`src/rtl/countdown_sequencer.sv`:
```
// Two-digit BCD countdown controller: divides clock into ticks, applies the
// units-to-tens borrow, and sequences load/start/pause/clear with a done flag.
//
// state | meaning
// IDLE  | stopped, value loadable, prescaler at 0
// RUN   | prescaler counting, one BCD step per tick
// PAUSE | digits and prescaler frozen, value loadable
// DONE  | reached 00, holding until load or clear
module countdown_sequencer #(
  parameter int TICK_DIV = 50_000_000,
  parameter int CNT_W    = 26
) (
  input  logic       clock,
  input  logic       reset,
  input  logic       clear,
  input  logic       load,
  input  logic [3:0] load_tens,
  input  logic [3:0] load_units,
  input  logic       start,
  input  logic       pause,
  output logic [3:0] bcd_tens,
  output logic [3:0] bcd_units,
  output logic       running,
  output logic       zero,
  output logic       done,
  output logic [1:0] state
);

  typedef enum logic [1:0] {
    S_IDLE  = 2'b00,
    S_RUN   = 2'b01,
    S_PAUSE = 2'b10,
    S_DONE  = 2'b11
  } state_t;

  localparam logic [CNT_W-1:0] PRESC_LAST = CNT_W'(TICK_DIV - 1);

  state_t           state_q, state_nxt;
  logic [3:0]       tens_q, units_q, tens_nxt, units_nxt;
  logic [3:0]       tens_dec, units_dec;
  logic [CNT_W-1:0] presc_q, presc_nxt;
  logic             done_q;
  logic             tick, val_zero, dec_zero;

  function automatic logic [3:0] clamp9(input logic [3:0] d);
    return (d > 4'd9) ? 4'd9 : d;
  endfunction

  assign val_zero = (tens_q == 4'd0) && (units_q == 4'd0);
  assign tick     = (presc_q == PRESC_LAST);
  assign dec_zero = (tens_dec == 4'd0) && (units_dec == 4'd0);

  // One BCD step down; saturates at 00 so the value can never wrap to 99.
  always_comb begin
    tens_dec  = tens_q;
    units_dec = units_q - 4'd1;
    if (val_zero) begin
      tens_dec  = 4'd0;
      units_dec = 4'd0;
    end else if (units_q == 4'd0) begin
      units_dec = 4'd9;
      tens_dec  = tens_q - 4'd1;
    end
  end

  always_ff @(posedge clock or posedge reset) begin
    if (reset) begin
      state_q <= S_IDLE;
      tens_q  <= 4'd0;
      units_q <= 4'd0;
      presc_q <= '0;
      done_q  <= 1'b0;
    end else begin
      state_q <= state_nxt;
      tens_q  <= tens_nxt;
      units_q <= units_nxt;
      presc_q <= presc_nxt;
      done_q  <= (state_nxt == S_DONE) && (state_q != S_DONE);
    end
  end

  always_comb begin
    state_nxt = state_q;
    tens_nxt  = tens_q;
    units_nxt = units_q;
    presc_nxt = presc_q;
    if (clear) begin
      state_nxt = S_IDLE;
      tens_nxt  = 4'd0;
      units_nxt = 4'd0;
      presc_nxt = '0;
    end else if (load && (state_q != S_RUN)) begin
      tens_nxt  = clamp9(load_tens);
      units_nxt = clamp9(load_units);
      presc_nxt = '0;
      if (state_q == S_DONE) state_nxt = S_IDLE;
    end else begin
      case (state_q)
        S_IDLE: begin
          if (start && !val_zero) begin
            state_nxt = S_RUN;
            presc_nxt = '0;
          end
        end
        S_RUN: begin
          // A tick coinciding with pause is applied first; reaching 00 beats pause.
          if (tick) begin
            presc_nxt = '0;
            tens_nxt  = tens_dec;
            units_nxt = units_dec;
            if (dec_zero)   state_nxt = S_DONE;
            else if (pause) state_nxt = S_PAUSE;
          end else if (pause) begin
            state_nxt = S_PAUSE;
          end else begin
            presc_nxt = presc_q + 1'b1;
          end
        end
        S_PAUSE: begin
          if (start && !val_zero) state_nxt = S_RUN;
        end
        default: ;
      endcase
    end
  end

  always_comb begin
    bcd_tens  = tens_q;
    bcd_units = units_q;
    running   = (state_q == S_RUN);
    zero      = val_zero;
    done      = done_q;
    state     = state_q;
  end

endmodule

```
`config.mk`:
```
export PLATFORM = asap7
export DESIGN_NAME = countdown_sequencer
export DESIGN_NICKNAME = d
export VERILOG_FILES = /design/src/rtl/countdown_sequencer.sv
export SDC_FILE = /design/constraint.sdc
export NUM_CORES = 1
export LEC_CHECK = 0
export BUFFER_PORTS_ARGS = -buffer_cell BUFx2_ASAP7_75t_R
export CAP_MARGIN = 20
export CORE_MARGIN = 2
export CORE_UTILIZATION = 54
export CORNER = TC
export DETAILED_ROUTE_END_ITERATION = 8
export HOLD_SLACK_MARGIN = 8.0
export PLACE_DENSITY_LB_ADDON = 0.1
export SYNTH_ARGS = -nofsm -noshare
export SYNTH_HDL_FRONTEND = slang
export SYNTH_SLANG_ARGS = --single-unit
```
`constraint.sdc`:
```
# times in ps, capacitances in fF
create_clock -name clock -period 340 [get_ports clock]
set_input_delay 34 -clock clock [delete_from_list [all_inputs] [get_ports clock]]
set_output_delay 34 -clock clock [all_outputs]
set_load 3 [all_outputs]
```
==> summary.txt, run 1 <==
Logic synthesis
  • Synth Flop Type: DFFASRHQNx1
  • Mapped Avg Cell Area: roughly 0.13 sq um
  • Ys async rst share: between 90% and 100%
  • Flops & latches, synth: 37
  • Mapped Area: 35.6 sq um
  • Seq/Total Area, Yosys: ~39%
  • Gate Count Post-Synth: 265
  • Synth warnings: 1
  • Post-synthesis cell type count: 29

Power and ir drop
  • Clk pwr share: between 30% and 40%
  • Sw Pwr: 0.000108 W
  • Internal power: about 0.00017 W
  • Sequential cell fraction of total power: 30.1%
  • Power density cells: just over 6000 nW/um^2
  • Leakage: between 30 and 40 nW
  • Worst VDD drop: 1.95 mV
  • Switching part of the total: 39.2%
  • Comb power frac: 38.7%

CTS
  • TritonCTS clock tree: done
  • Skew-Pair Late Insertion Delay: 54 ps
  • Clock buffer depth: 2
  • Root Driver: BUFx2
  • H-tree Lvls: 2
  • CTS sink cnt: 37
  • Clock transition at path regs: 37 ps
  • CTS buffer count: 5

Critical path
  • CP required: roughly 380 ps
  • WP data arrival: 373 ps
  • Critical path's most frequent cell: OR4x1
  • Setup slack, reg-to-reg: between 9 and 10 ps
  • Crit-path cells: OR5x2, OR4x1, BUFx3, OR4x1, INVx1, AND3x1, OA21x2
  • Worst r2r path cells: 7
  • CP bufs+invs: 2
  • Crit path largest cell delay: 68 ps
  • Worst path top cell family by delay: simple AND/OR/NAND/NOR gates
  • Worst Setup End Kind: flip-flop
  • CP max-delay cell: DFFASRHQNx1
  • Reg-to-reg startpoint: presc_q[4]
  • Critical Path Start Type: flip-flop
  • Reg2reg end: presc_q[19]
  • Setup CP Type: flip-flop to flip-flop
  • Highest fanout seen on the critical path: 4

STA
  • Final Cycle Share: ~97%
  • Hold_ws: 8.09 ps
  • Slew Limit Fails: 0
  • RSZ-0062 raised after global routing: no
  • Post-layout min period: 330 ps
  • Max transition margin: 52.9%
  • Fin. Hold Viols: 0
  • Final Worst Setup Slack: 9.69 ps
  • Setup Viol. Count Final: 0
  • Fmax: 3.03 GHz
  • Worst Max-Slew Pin Slew: approximately 150 ps
  • Clk_skew: roughly 5.2 ps

GRT
  • Vias in the first global route: 2,655
  • Overall routing resource usage: around 6.3%
  • GRT Residual Overflow: 0
  • Largest net degree at the start of global routing: 21
  • First-pass GRT wire length: 1.25 mm
  • GRT M2 Usage: 14.7%
  • GRT busiest layer: M2
  • GR Layer Usage M4: 1.61%
  • M3 usage: 12.5%

Place
  • RD Place Congestion: about 0.58
  • IO Port Bufs: 26
  • Dpl hpwl: roughly 600 um
  • Placement Setup Slack: -6.54 ps
  • Area post-placement: 43.4 sq um

Detailed routing
  • WL per Instance: 1.79 um
  • Routed WL: 766 um
  • Drt drc: 0
  • Vias per cell: a little under 7
  • Antenna-violating nets left: 0
  • Vias: between 2,000 and 3,000
  • Initial DRC Count: 122
  • DR pass1 iterations: 3

Floorplan
  • Die W: between 10 and 15 um
  • Core footprint: 63.0 sq um
  • Die Y: 12.1 um
  • Die ar.: ~150 sq um
  • Rows: 29
  • Io pins: 27
  • Starting Density: 56.5%

Final layout
  • ANT cells: 0
  • Area Overhead vs Synth: 26.3%
  • Fill cells: 368
  • Final net count: 384
  • Design Area, Final: 44.9 sq um
  • Share of layout cells above drive strength 1: 36.4%

Flow run
  • Max_cap viols: 0

Worst hold path
  • HP Class: primary input to asynchronous set/reset pin

Run status
  • Result of the run: finished, final reports clean
what timing repair did:
| item | 4_1_cts | 5_1_grt |
|---|---|---|
| setup buffers | 3 | 2 |
| cloned | 0 | 0 |
| resized for setup | 2 | 1 |
| endpoints found under the setup margin | 21 | 6 |
| hold buffers | 2 | 0 |
| endpoints found under the hold margin | 2 | 0 |
| pin swaps | 1 | 3 |
registers in the layout (all words and copies together) (netlist names):
| signal | flops |
|---|---|
| bcd_units | 4 |
| bcd_tens | 4 |
| state | 2 |
| done | 1 |
| presc_q | 26 |
cell usage in the layout, fill, tap and decap left out, drive strengths merged, types with 9 or more instances in the layout:
cell type	instances
OA21	15
INV	30
NAND2	9
OA211	18
DFFASRHQN	37
OR4	9
OR3	19
TIEHI	37
AND3	21
AO21	27
BUF	79
OR2	9
OAI21	17
power by group through the flow:
stage / Clock (W) / Sequential (W) / Combinational (W)
detailed placement: 0 / 0.0000859 / 0.000103
CTS: 0.0000872 / 0.0000830 / 0.000104
floorplan: 0 / 0.0000876 / 0.0000738
global route: 0.0000917 / 0.0000829 / 0.000112
finish: 0.0000859 / 0.0000828 / 0.000107
global placement: 0 / 0.0000858 / 0.000103
metrics by stage:
step | cells | util (%) | TNS (ps) | total power (W)
2_1_floorplan | 301 | - | -7.46 | 0.000161
3_3_place_gp | 414 | 68.9 | -1.92 | 0.000189
3_5_place_dp | 414 | 68.9 | -21.0 | 0.000189
4_1_cts | 427 | 71.0 | 0 | 0.000275
5_1_grt | 429 | 71.3 | 0 | 0.000287
6_report | 429 | 71.3 | 0 | 0.000275
routing by layer:
metal,wire [um],up-vias
M7,0,-
M6,0,0
M5,26,0
M4,60,28
M3,375,155
M2,304,1622
M1,-,1143
logic make-up (layout without fill, tap and decap cells):
group / count (synthesis) / in the layout / synth area share [%]
AOI/OAI and AO/OA: 91 / 91 / 27.6
buffers and inverters: 39 / 109 / 6.39
DFF: 37 / 37 / 39.4
other: 1 / 37 / 0.123
and+or+nand+nor: 97 / 97 / 26.5
cells in the mapped netlist (2+ instances only):
cell | n | area share (%)
NAND2x1 | 9 | 2.2
AND5x1 | 3 | 0.98
AO21x1 | 27 | 6.6
AOI211x1 | 3 | 1.5
OR5x1 | 3 | 0.98
BUFx2 | 5 | 1.0
DFFASRHQNx1 | 37 | 39
OR3x1 | 19 | 4.7
OR2x2 | 8 | 2.0
INVx1 | 27 | 3.3
NOR3x1 | 3 | 1.4
BUFx6f | 3 | 1.2
AO22x1 | 2 | 0.74
BUFx3 | 2 | 0.49
AND3x1 | 21 | 5.2
OA21x2 | 15 | 4.3
OAI21x1 | 17 | 5.6
AND4x1 | 7 | 2.0
OR4x1 | 8 | 2.3
NOR2x1 | 7 | 1.7
AOI21x1 | 6 | 2.0
INVx2 | 2 | 0.33
AO32x1 | 3 | 0.98
AND2x2 | 6 | 1.5
OA211x2 | 18 | 5.9
layout make-up:
cell class,count,area (sq um),area share (%)
tie,37,1.62,3.60
sequential,37,14.0,31.2
multi-input combinational,188,19.3,43.0
clock inverter,1,0.0875,0.195
inverter,29,1.30,2.89
clock buffer,7,0.773,1.72
timing repair buffer,72,6.12,13.6
tap,58,1.69,3.76
worst max path at each step:
stage | from | to | slack [ps] | cells after the start
4_1_cts | bcd_tens[0] | presc_q[5] | 1 | 7
5_1_grt | presc_q[4] | presc_q[24] | 1 | 6
2_1_floorplan | presc_q[0] | presc_q[24] | -7 | 8
3_3_place_gp | presc_q[3] | presc_q[24] | -1 | 6
3_5_place_dp | presc_q[3] | presc_q[19] | -7 | 7
6_report | presc_q[4] | presc_q[19] | 10 | 7
No activity file was read; power rests on OpenSTA's default activity.
==> inputs of run 2 (changes only) <==
- CORE_UTILIZATION: 54 -> 59
- clock period: 340 -> 370 ps (I/O delays scaled with it)
==> summary.txt, run 2 (same netlist as run 1, synthesis figures left out) <==
CTS
  • TritonCTS clock tree: done (unchanged)
  • H-tree Lvls: 2 (unchanged)
  • Root Driver: BUFx2 (unchanged)
  • CTS sink cnt: 37 (unchanged)
  • CTS buffer count: 5 (unchanged)
  • Clock buffer depth: 2 (unchanged)
  • Skew-Pair Late Insertion Delay: 56 ps (was 54 ps)
  • # resized after CTS: 0 (was 2)
  • Clock transition at path regs: 41 ps (was 37 ps)

Detailed routing
  • Vias: 2,830 (was 2,948)
  • Initial DRC Count: 159 (was 122)
  • DR pass1 iterations: 4 (was 3)
  • Routed M3 length: 342 um (was 375 um)
  • Routed WL: 729 um (was 766 um)
  • WL per Instance: 1.84 um (was 1.79 um)
  • Vias per cell: 7.15 (was 6.87)
  • M4 wire len: 81 um (was 60 um)
  • Drt drc: 0 (unchanged)
  • Antenna-violating nets left: 0 (unchanged)
  • M2 WL: 276 um (was 304 um)

Final layout
  • Most frequent cells in the layout: DFFASRHQNx1 (37), TIEHIx1 (37), BUFx2 (33) (was BUFx3 (40), DFFASRHQNx1 (37), TIEHIx1 (37))
  • Non-Filler Instances: 396 (was 429)
  • Largest register FFs: 26 (unchanged)
  • Area of the multi-input gates: 19.2 sq um (was 19.3 sq um)
  • FF+latch area: 14.0 sq um (unchanged)
  • Top reg by flops: presc_q (unchanged)
  • Share of layout cells above drive strength 1: 29.7% (was 36.4%)
  • ANT cells: 0 (unchanged)
  • Area Overhead vs Synth: 17.5% (was 26.3%)
  • Final net count: 353 (was 384)
  • Fill cells: 338 (was 368)

GRT
  • GRT Residual Overflow: 0 (unchanged)
  • Overall routing resource usage: 6.41% (was 6.27%)
  • Largest net degree at the start of global routing: 38 (was 21)
  • Vias in the first global route: 2,548 (was 2,655)
  • First-pass GRT wire length: 1.18 mm (was 1.25 mm)

Power and ir drop
  • Leakage: 31.1 nW (was 37.3 nW)
  • Worst VDD drop: 1.79 mV (was 1.95 mV)
  • Power density cells: 5600 nW/um^2 (was 6130 nW/um^2)

STA
  • Fin. Hold Viols: 0 (unchanged)
  • Setup TNS: 0 ps (unchanged)
  • Slew Limit Fails: 0 (unchanged)
  • Post-layout min period: 350 ps (was 330 ps)
  • Max transition margin: 60.7% (was 52.9%)
  • Worst Max-Slew Pin Slew: 126 ps (was 151 ps)
  • Clk_skew: 7.26 ps (was 5.20 ps)
  • RSZ-0062 raised after global routing: no (unchanged)
  • Setup Viol. Count Final: 0 (unchanged)
  • Final Cycle Share: 94.6% (was 97.1%)
  • Fmax: 2.86 GHz (was 3.03 GHz)

Floorplan
  • Starting Density: 61.4% (was 56.5%)
  • Core footprint: 58.0 sq um (was 63.0 sq um)
  • Die ar.: 138 sq um (was 147 sq um)
  • Io pins: 27 (unchanged)
  • Die Y: 11.8 um (was 12.1 um)
  • Rows: 28 (was 29)
  • Die W: 11.8 um (was 12.1 um)

Critical path
  • WP data arrival: 401 ps (was 373 ps)
  • Setup CP Type: flip-flop to flip-flop (unchanged)
  • Critical Path Start Type: flip-flop (unchanged)
  • Highest fanout seen on the critical path: 17 (was 4)
  • CP required: 421 ps (was 382 ps)
  • Worst Setup End Kind: flip-flop (unchanged)

Place
  • RD Place Congestion: 0.613 (was 0.578)
  • Dpl hpwl: 551 um (was 601 um)
  • IO Port Bufs: 26 (unchanged)
  • Cell Count Post-Placement: 386 (was 414)

Flow run
  • Max_cap viols: 0 (unchanged)

Run status
  • Result of the run: finished, final reports clean (unchanged)

Worst hold path
  • HP Class: primary input to asynchronous set/reset pin (unchanged)
[run 2: changes by cell type in the layout (fill, tap and decap cells not counted)]
| cell | previous run | this run |
|---|---|---|
| INVx4 | 1 | 0 |
| INVx3 | 0 | 2 |
| OR5x1 | 2 | 3 |
| AND4x2 | 1 | 0 |
| AND4x1 | 6 | 7 |
| OR5x2 | 1 | 0 |
| NAND2x1 | 8 | 9 |
| BUFx3 | 40 | 11 |
| BUFx6f | 4 | 2 |
| NAND2x2 | 1 | 0 |
| BUFx10 | 2 | 1 |
[run 2: layer usage]
layer,vias up,share of wire (%),GRT usage [%]
M1,1081,-,-
M2,1527,38,15.2
M3,195,47,12.3
M4,27,11,2.03
M5,0,3.8,1.76
M6,0,0,0
M7,-,0,0
[run 2: per-stage QoR]
stage          utilization [%]  total power (W)  hold slack (ps)  cell area (sq um)  worst slack (ps)
2_1_floorplan                -         0.000148             44.9               37.1              22.5
3_3_place_gp              70.6         0.000165             56.3               41.0              36.9
3_5_place_dp              70.6         0.000166             56.8               41.0              34.2
4_1_cts                   72.1         0.000234             15.8               41.8              24.7
5_1_grt                   72.1         0.000242             11.4               41.8              12.2
6_report                  72.1         0.000234             9.68               41.8              20.0
[run 2: layout make-up]
class | count | area share, %
tie | 37 | 3.87
inverter | 29 | 3.10
sequential | 37 | 33.5
timing repair buffer | 41 | 7.88
multi-input combinational | 188 | 46.0
tap | 56 | 3.91
clock inverter | 2 | 0.349
clock buffer | 6 | 1.36
[run 2: critical path, cell delays in order, from the launching register on]
cell,delay (ps)
DFFASRHQNx1,76
OR5x1,64
NOR2x1,24
AND5x2,46
OR2x2,30
NAND2x1,39
OA211x2,62
[run 2: worst paths after layout]
kind	from	endpoint	slack, ps	depth (start not counted)
setup / recovery	presc_q[3]	presc_q[16]	20	6
hold / removal	reset	bcd_tens[0]	10	3
setup reg to reg	presc_q[3]	presc_q[16]	20	6
hold reg to reg	presc_q[6]	presc_q[6]	54	1
max in group asynchronous	reset	presc_q[15]	318	3
min in group clock	load_units[2]	bcd_units[2]	16	3
[run 2: repair_timing]
action,4_1_cts,5_1_grt
setup buffers,0,0
hold buffers,2,0
endpoints found under the hold margin,2,0
[run 2: where the power goes]
group	internal [W]	switching (W)	leakage, nW	total, W
clock network	0.0000273	0.0000423	0.801	0.0000696
registers	0.0000729	0.00000540	5.32	0.0000783
logic	0.0000356	0.0000505	25.0	0.0000861
==> inputs of run 3 (changes only) <==
- CORE_UTILIZATION: 59 -> 60
- CTS_BUF_LIST: default -> BUFx4_ASAP7_75t_R BUFx8_ASAP7_75t_R
==> summary.txt, run 3 (same netlist as run 1, synthesis figures left out) <==
CTS
  • TritonCTS clock tree: done (unchanged)
  • CTS buffer count: 5 (unchanged)
  • Clock transition at path regs: 24 ps (was 41 ps)
  • Post-CTS Setup Inserts: 0 (unchanged)
  • H-tree Lvls: 2 (unchanged)
  • CTS sink cnt: 37 (unchanged)
  • Clock buffer depth: 2 (unchanged)
  • # resized after CTS: 0 (unchanged)
  • Root Driver: BUFx4 (was BUFx2)
  • Skew-Pair Late Insertion Delay: 56 ps (about the same)

GRT
  • Vias in the first global route: 2,540 (was 2,548)
  • Overall routing resource usage: 6.59% (was 6.41%)
  • GRT Residual Overflow: 0 (unchanged)
  • Largest net degree at the start of global routing: 38 (unchanged)
  • First-pass GRT wire length: 1.21 mm (was 1.18 mm)

Detailed routing
  • Vias: 2,857 (was 2,830)
  • Antenna-violating nets left: 0 (unchanged)
  • M2 WL: 268 um (was 276 um)
  • WL per Instance: 1.85 um (was 1.84 um)
  • DR pass1 iterations: 4 (unchanged)
  • Routed WL: 730 um (was 729 um)
  • Vias per cell: 7.23 (was 7.15)
  • Drt drc: 0 (unchanged)
  • M4 wire len: 81 um (unchanged)
  • Initial DRC Count: 124 (was 159)
  • Routed M3 length: 351 um (was 342 um)

Floorplan
  • Starting Density: 64.1% (was 61.4%)
  • Die ar.: 137 sq um (was 138 sq um)
  • Die W: 11.7 um (was 11.8 um)
  • Io pins: 27 (unchanged)
  • Core footprint: 55.5 sq um (was 58.0 sq um)
  • Rows: 27 (was 28)
  • Die Y: 11.7 um (was 11.8 um)

Critical path
  • Setup slack, reg-to-reg: 14 ps (was 20 ps)
  • CP required: 420 ps (was 421 ps)
  • Reg2reg end: presc_q[22] (was presc_q[16])
  • Critical Path Start Type: flip-flop (unchanged)
  • Highest fanout seen on the critical path: 17 (unchanged)
  • Setup CP Type: flip-flop to flip-flop (unchanged)
  • Reg-to-reg startpoint: presc_q[4] (was presc_q[3])
  • CP bufs+invs: 0 (unchanged)
  • WP data arrival: 406 ps (was 401 ps)
  • Worst r2r path cells: 6 (unchanged)
  • Worst path top cell family by delay: simple AND/OR/NAND/NOR gates (unchanged)
  • Crit path largest cell delay: 75 ps (was 76 ps)
  • Crit-path cells: OR5x1, NOR2x1, AND5x2, OR2x2, NAND2x1, OA211x2 (unchanged)
  • Stages on worst setup path: 6 (unchanged)
  • Worst Setup End Kind: flip-flop (unchanged)
  • Crit path launch: presc_q[4] (was presc_q[3])
  • CP max-delay cell: OR5x1 (was DFFASRHQNx1)

Power and ir drop
  • Worst VDD drop: 2.00 mV (was 1.79 mV)
  • Leakage: 31.3 nW (was 31.1 nW)
  • Power density cells: 5690 nW/um^2 (was 5600 nW/um^2)

Final layout
  • ANT cells: 0 (unchanged)
  • Most frequent cells in the layout: DFFASRHQNx1 (37), TIEHIx1 (37), BUFx2 (28) (was DFFASRHQNx1 (37), TIEHIx1 (37), BUFx2 (33))
  • Top reg by flops: presc_q (unchanged)
  • Final net count: 354 (was 353)
  • Area Overhead vs Synth: 17.7% (was 17.5%)
  • Share of layout cells above drive strength 1: 29.9% (was 29.7%)
  • Util after Layout: 75.4% (was 72.1%)
  • Largest register FFs: 26 (unchanged)

STA
  • Slew Limit Fails: 0 (unchanged)
  • Clk_skew: 3.63 ps (was 7.26 ps)
  • Worst Max-Slew Pin Slew: 124 ps (was 126 ps)
  • Fmax: 2.81 GHz (was 2.86 GHz)
  • Post-layout min period: 356 ps (was 350 ps)
  • Setup Viol. Count Final: 0 (unchanged)
  • Max transition margin: 61.3% (was 60.7%)
  • RSZ-0062 raised after global routing: no (unchanged)
  • Setup TNS: 0 ps (unchanged)
  • Fin. Hold Viols: 0 (unchanged)
  • Final Cycle Share: 96.2% (was 94.6%)

Place
  • Dpl hpwl: 550 um (was 551 um)
  • RD Place Congestion: 0.608 (was 0.613)
  • IO Port Bufs: 26 (unchanged)

Run status
  • Result of the run: finished, final reports clean (unchanged)

Worst hold path
  • HP Class: primary input to asynchronous set/reset pin (unchanged)

Flow run
  • Max_cap viols: 0 (unchanged)
-- run 3: changes by cell type in the layout (fill, tap and decap cells not counted), sizes merged --
cell  before  now
BUF       47   48
-- run 3: how the worst max path moves through the flow --
stage,end,slack [ps]
floorplan,presc_q[24],23
global placement,presc_q[24],20
detailed placement,presc_q[24],18
CTS,presc_q[24],19
global route,presc_q[11],7
finish,presc_q[22],14
-- run 3: power by group --
part	internal [W]	total (W)	switching [W]
Clock	0.0000320	0.0000736	0.0000415
Sequential	0.0000733	0.0000787	0.00000537
Combinational	0.0000352	0.0000860	0.0000508
-- run 3: what timing repair did --
item,CTS,global route
setup endpoints to repair,0,0
hold buffers,2,0
hold endpoints to repair,2,0
-- run 3: final cells by class --
| type | instances | area [sq um] |
|---|---|---|
| multi-input cells | 188 | 19.2 |
| repair buffers | 42 | 3.32 |
| clock buffers | 6 | 0.612 |
| tie cells | 37 | 1.62 |
| well taps | 54 | 1.57 |
| inverters | 29 | 1.30 |
| fillers | 300 | 13.6 |
| clock inverters | 2 | 0.175 |
| flip-flops and latches | 37 | 14.0 |
-- run 3: tightest hold or removal path, cell delays in order --
cell and delay [ps]:
BUFx2 15, INVx1 6, BUFx3 46
-- run 3: metrics by stage --
step	cell area [sq um]	total power, W	hold WS [ps]	cells	worst slack (ps)
2_1_floorplan	37.1	0.000148	44.9	301	22.5
3_5_place_dp	40.9	0.000166	60.2	385	18.4
5_1_grt	41.9	0.000248	16.8	395	6.78
4_1_cts	41.9	0.000239	17.9	395	18.8
6_report	41.9	0.000238	11.0	395	14.1
3_3_place_gp	40.9	0.000165	58.4	385	20.1
-- run 3: routing by layer --
| layer | global-route usage, % | share of wire, % | vias up |
|---|---|---|---|
| M1 | - | - | 1083 |
| M2 | 15.8 | 37 | 1543 |
| M3 | 12.7 | 48 | 205 |
| M5 | 1.71 | 4.1 | 0 |
| M6 | 0 | 0 | 0 |
| M7 | 0 | 0 | - |
| M4 | 1.87 | 11 | 26 |
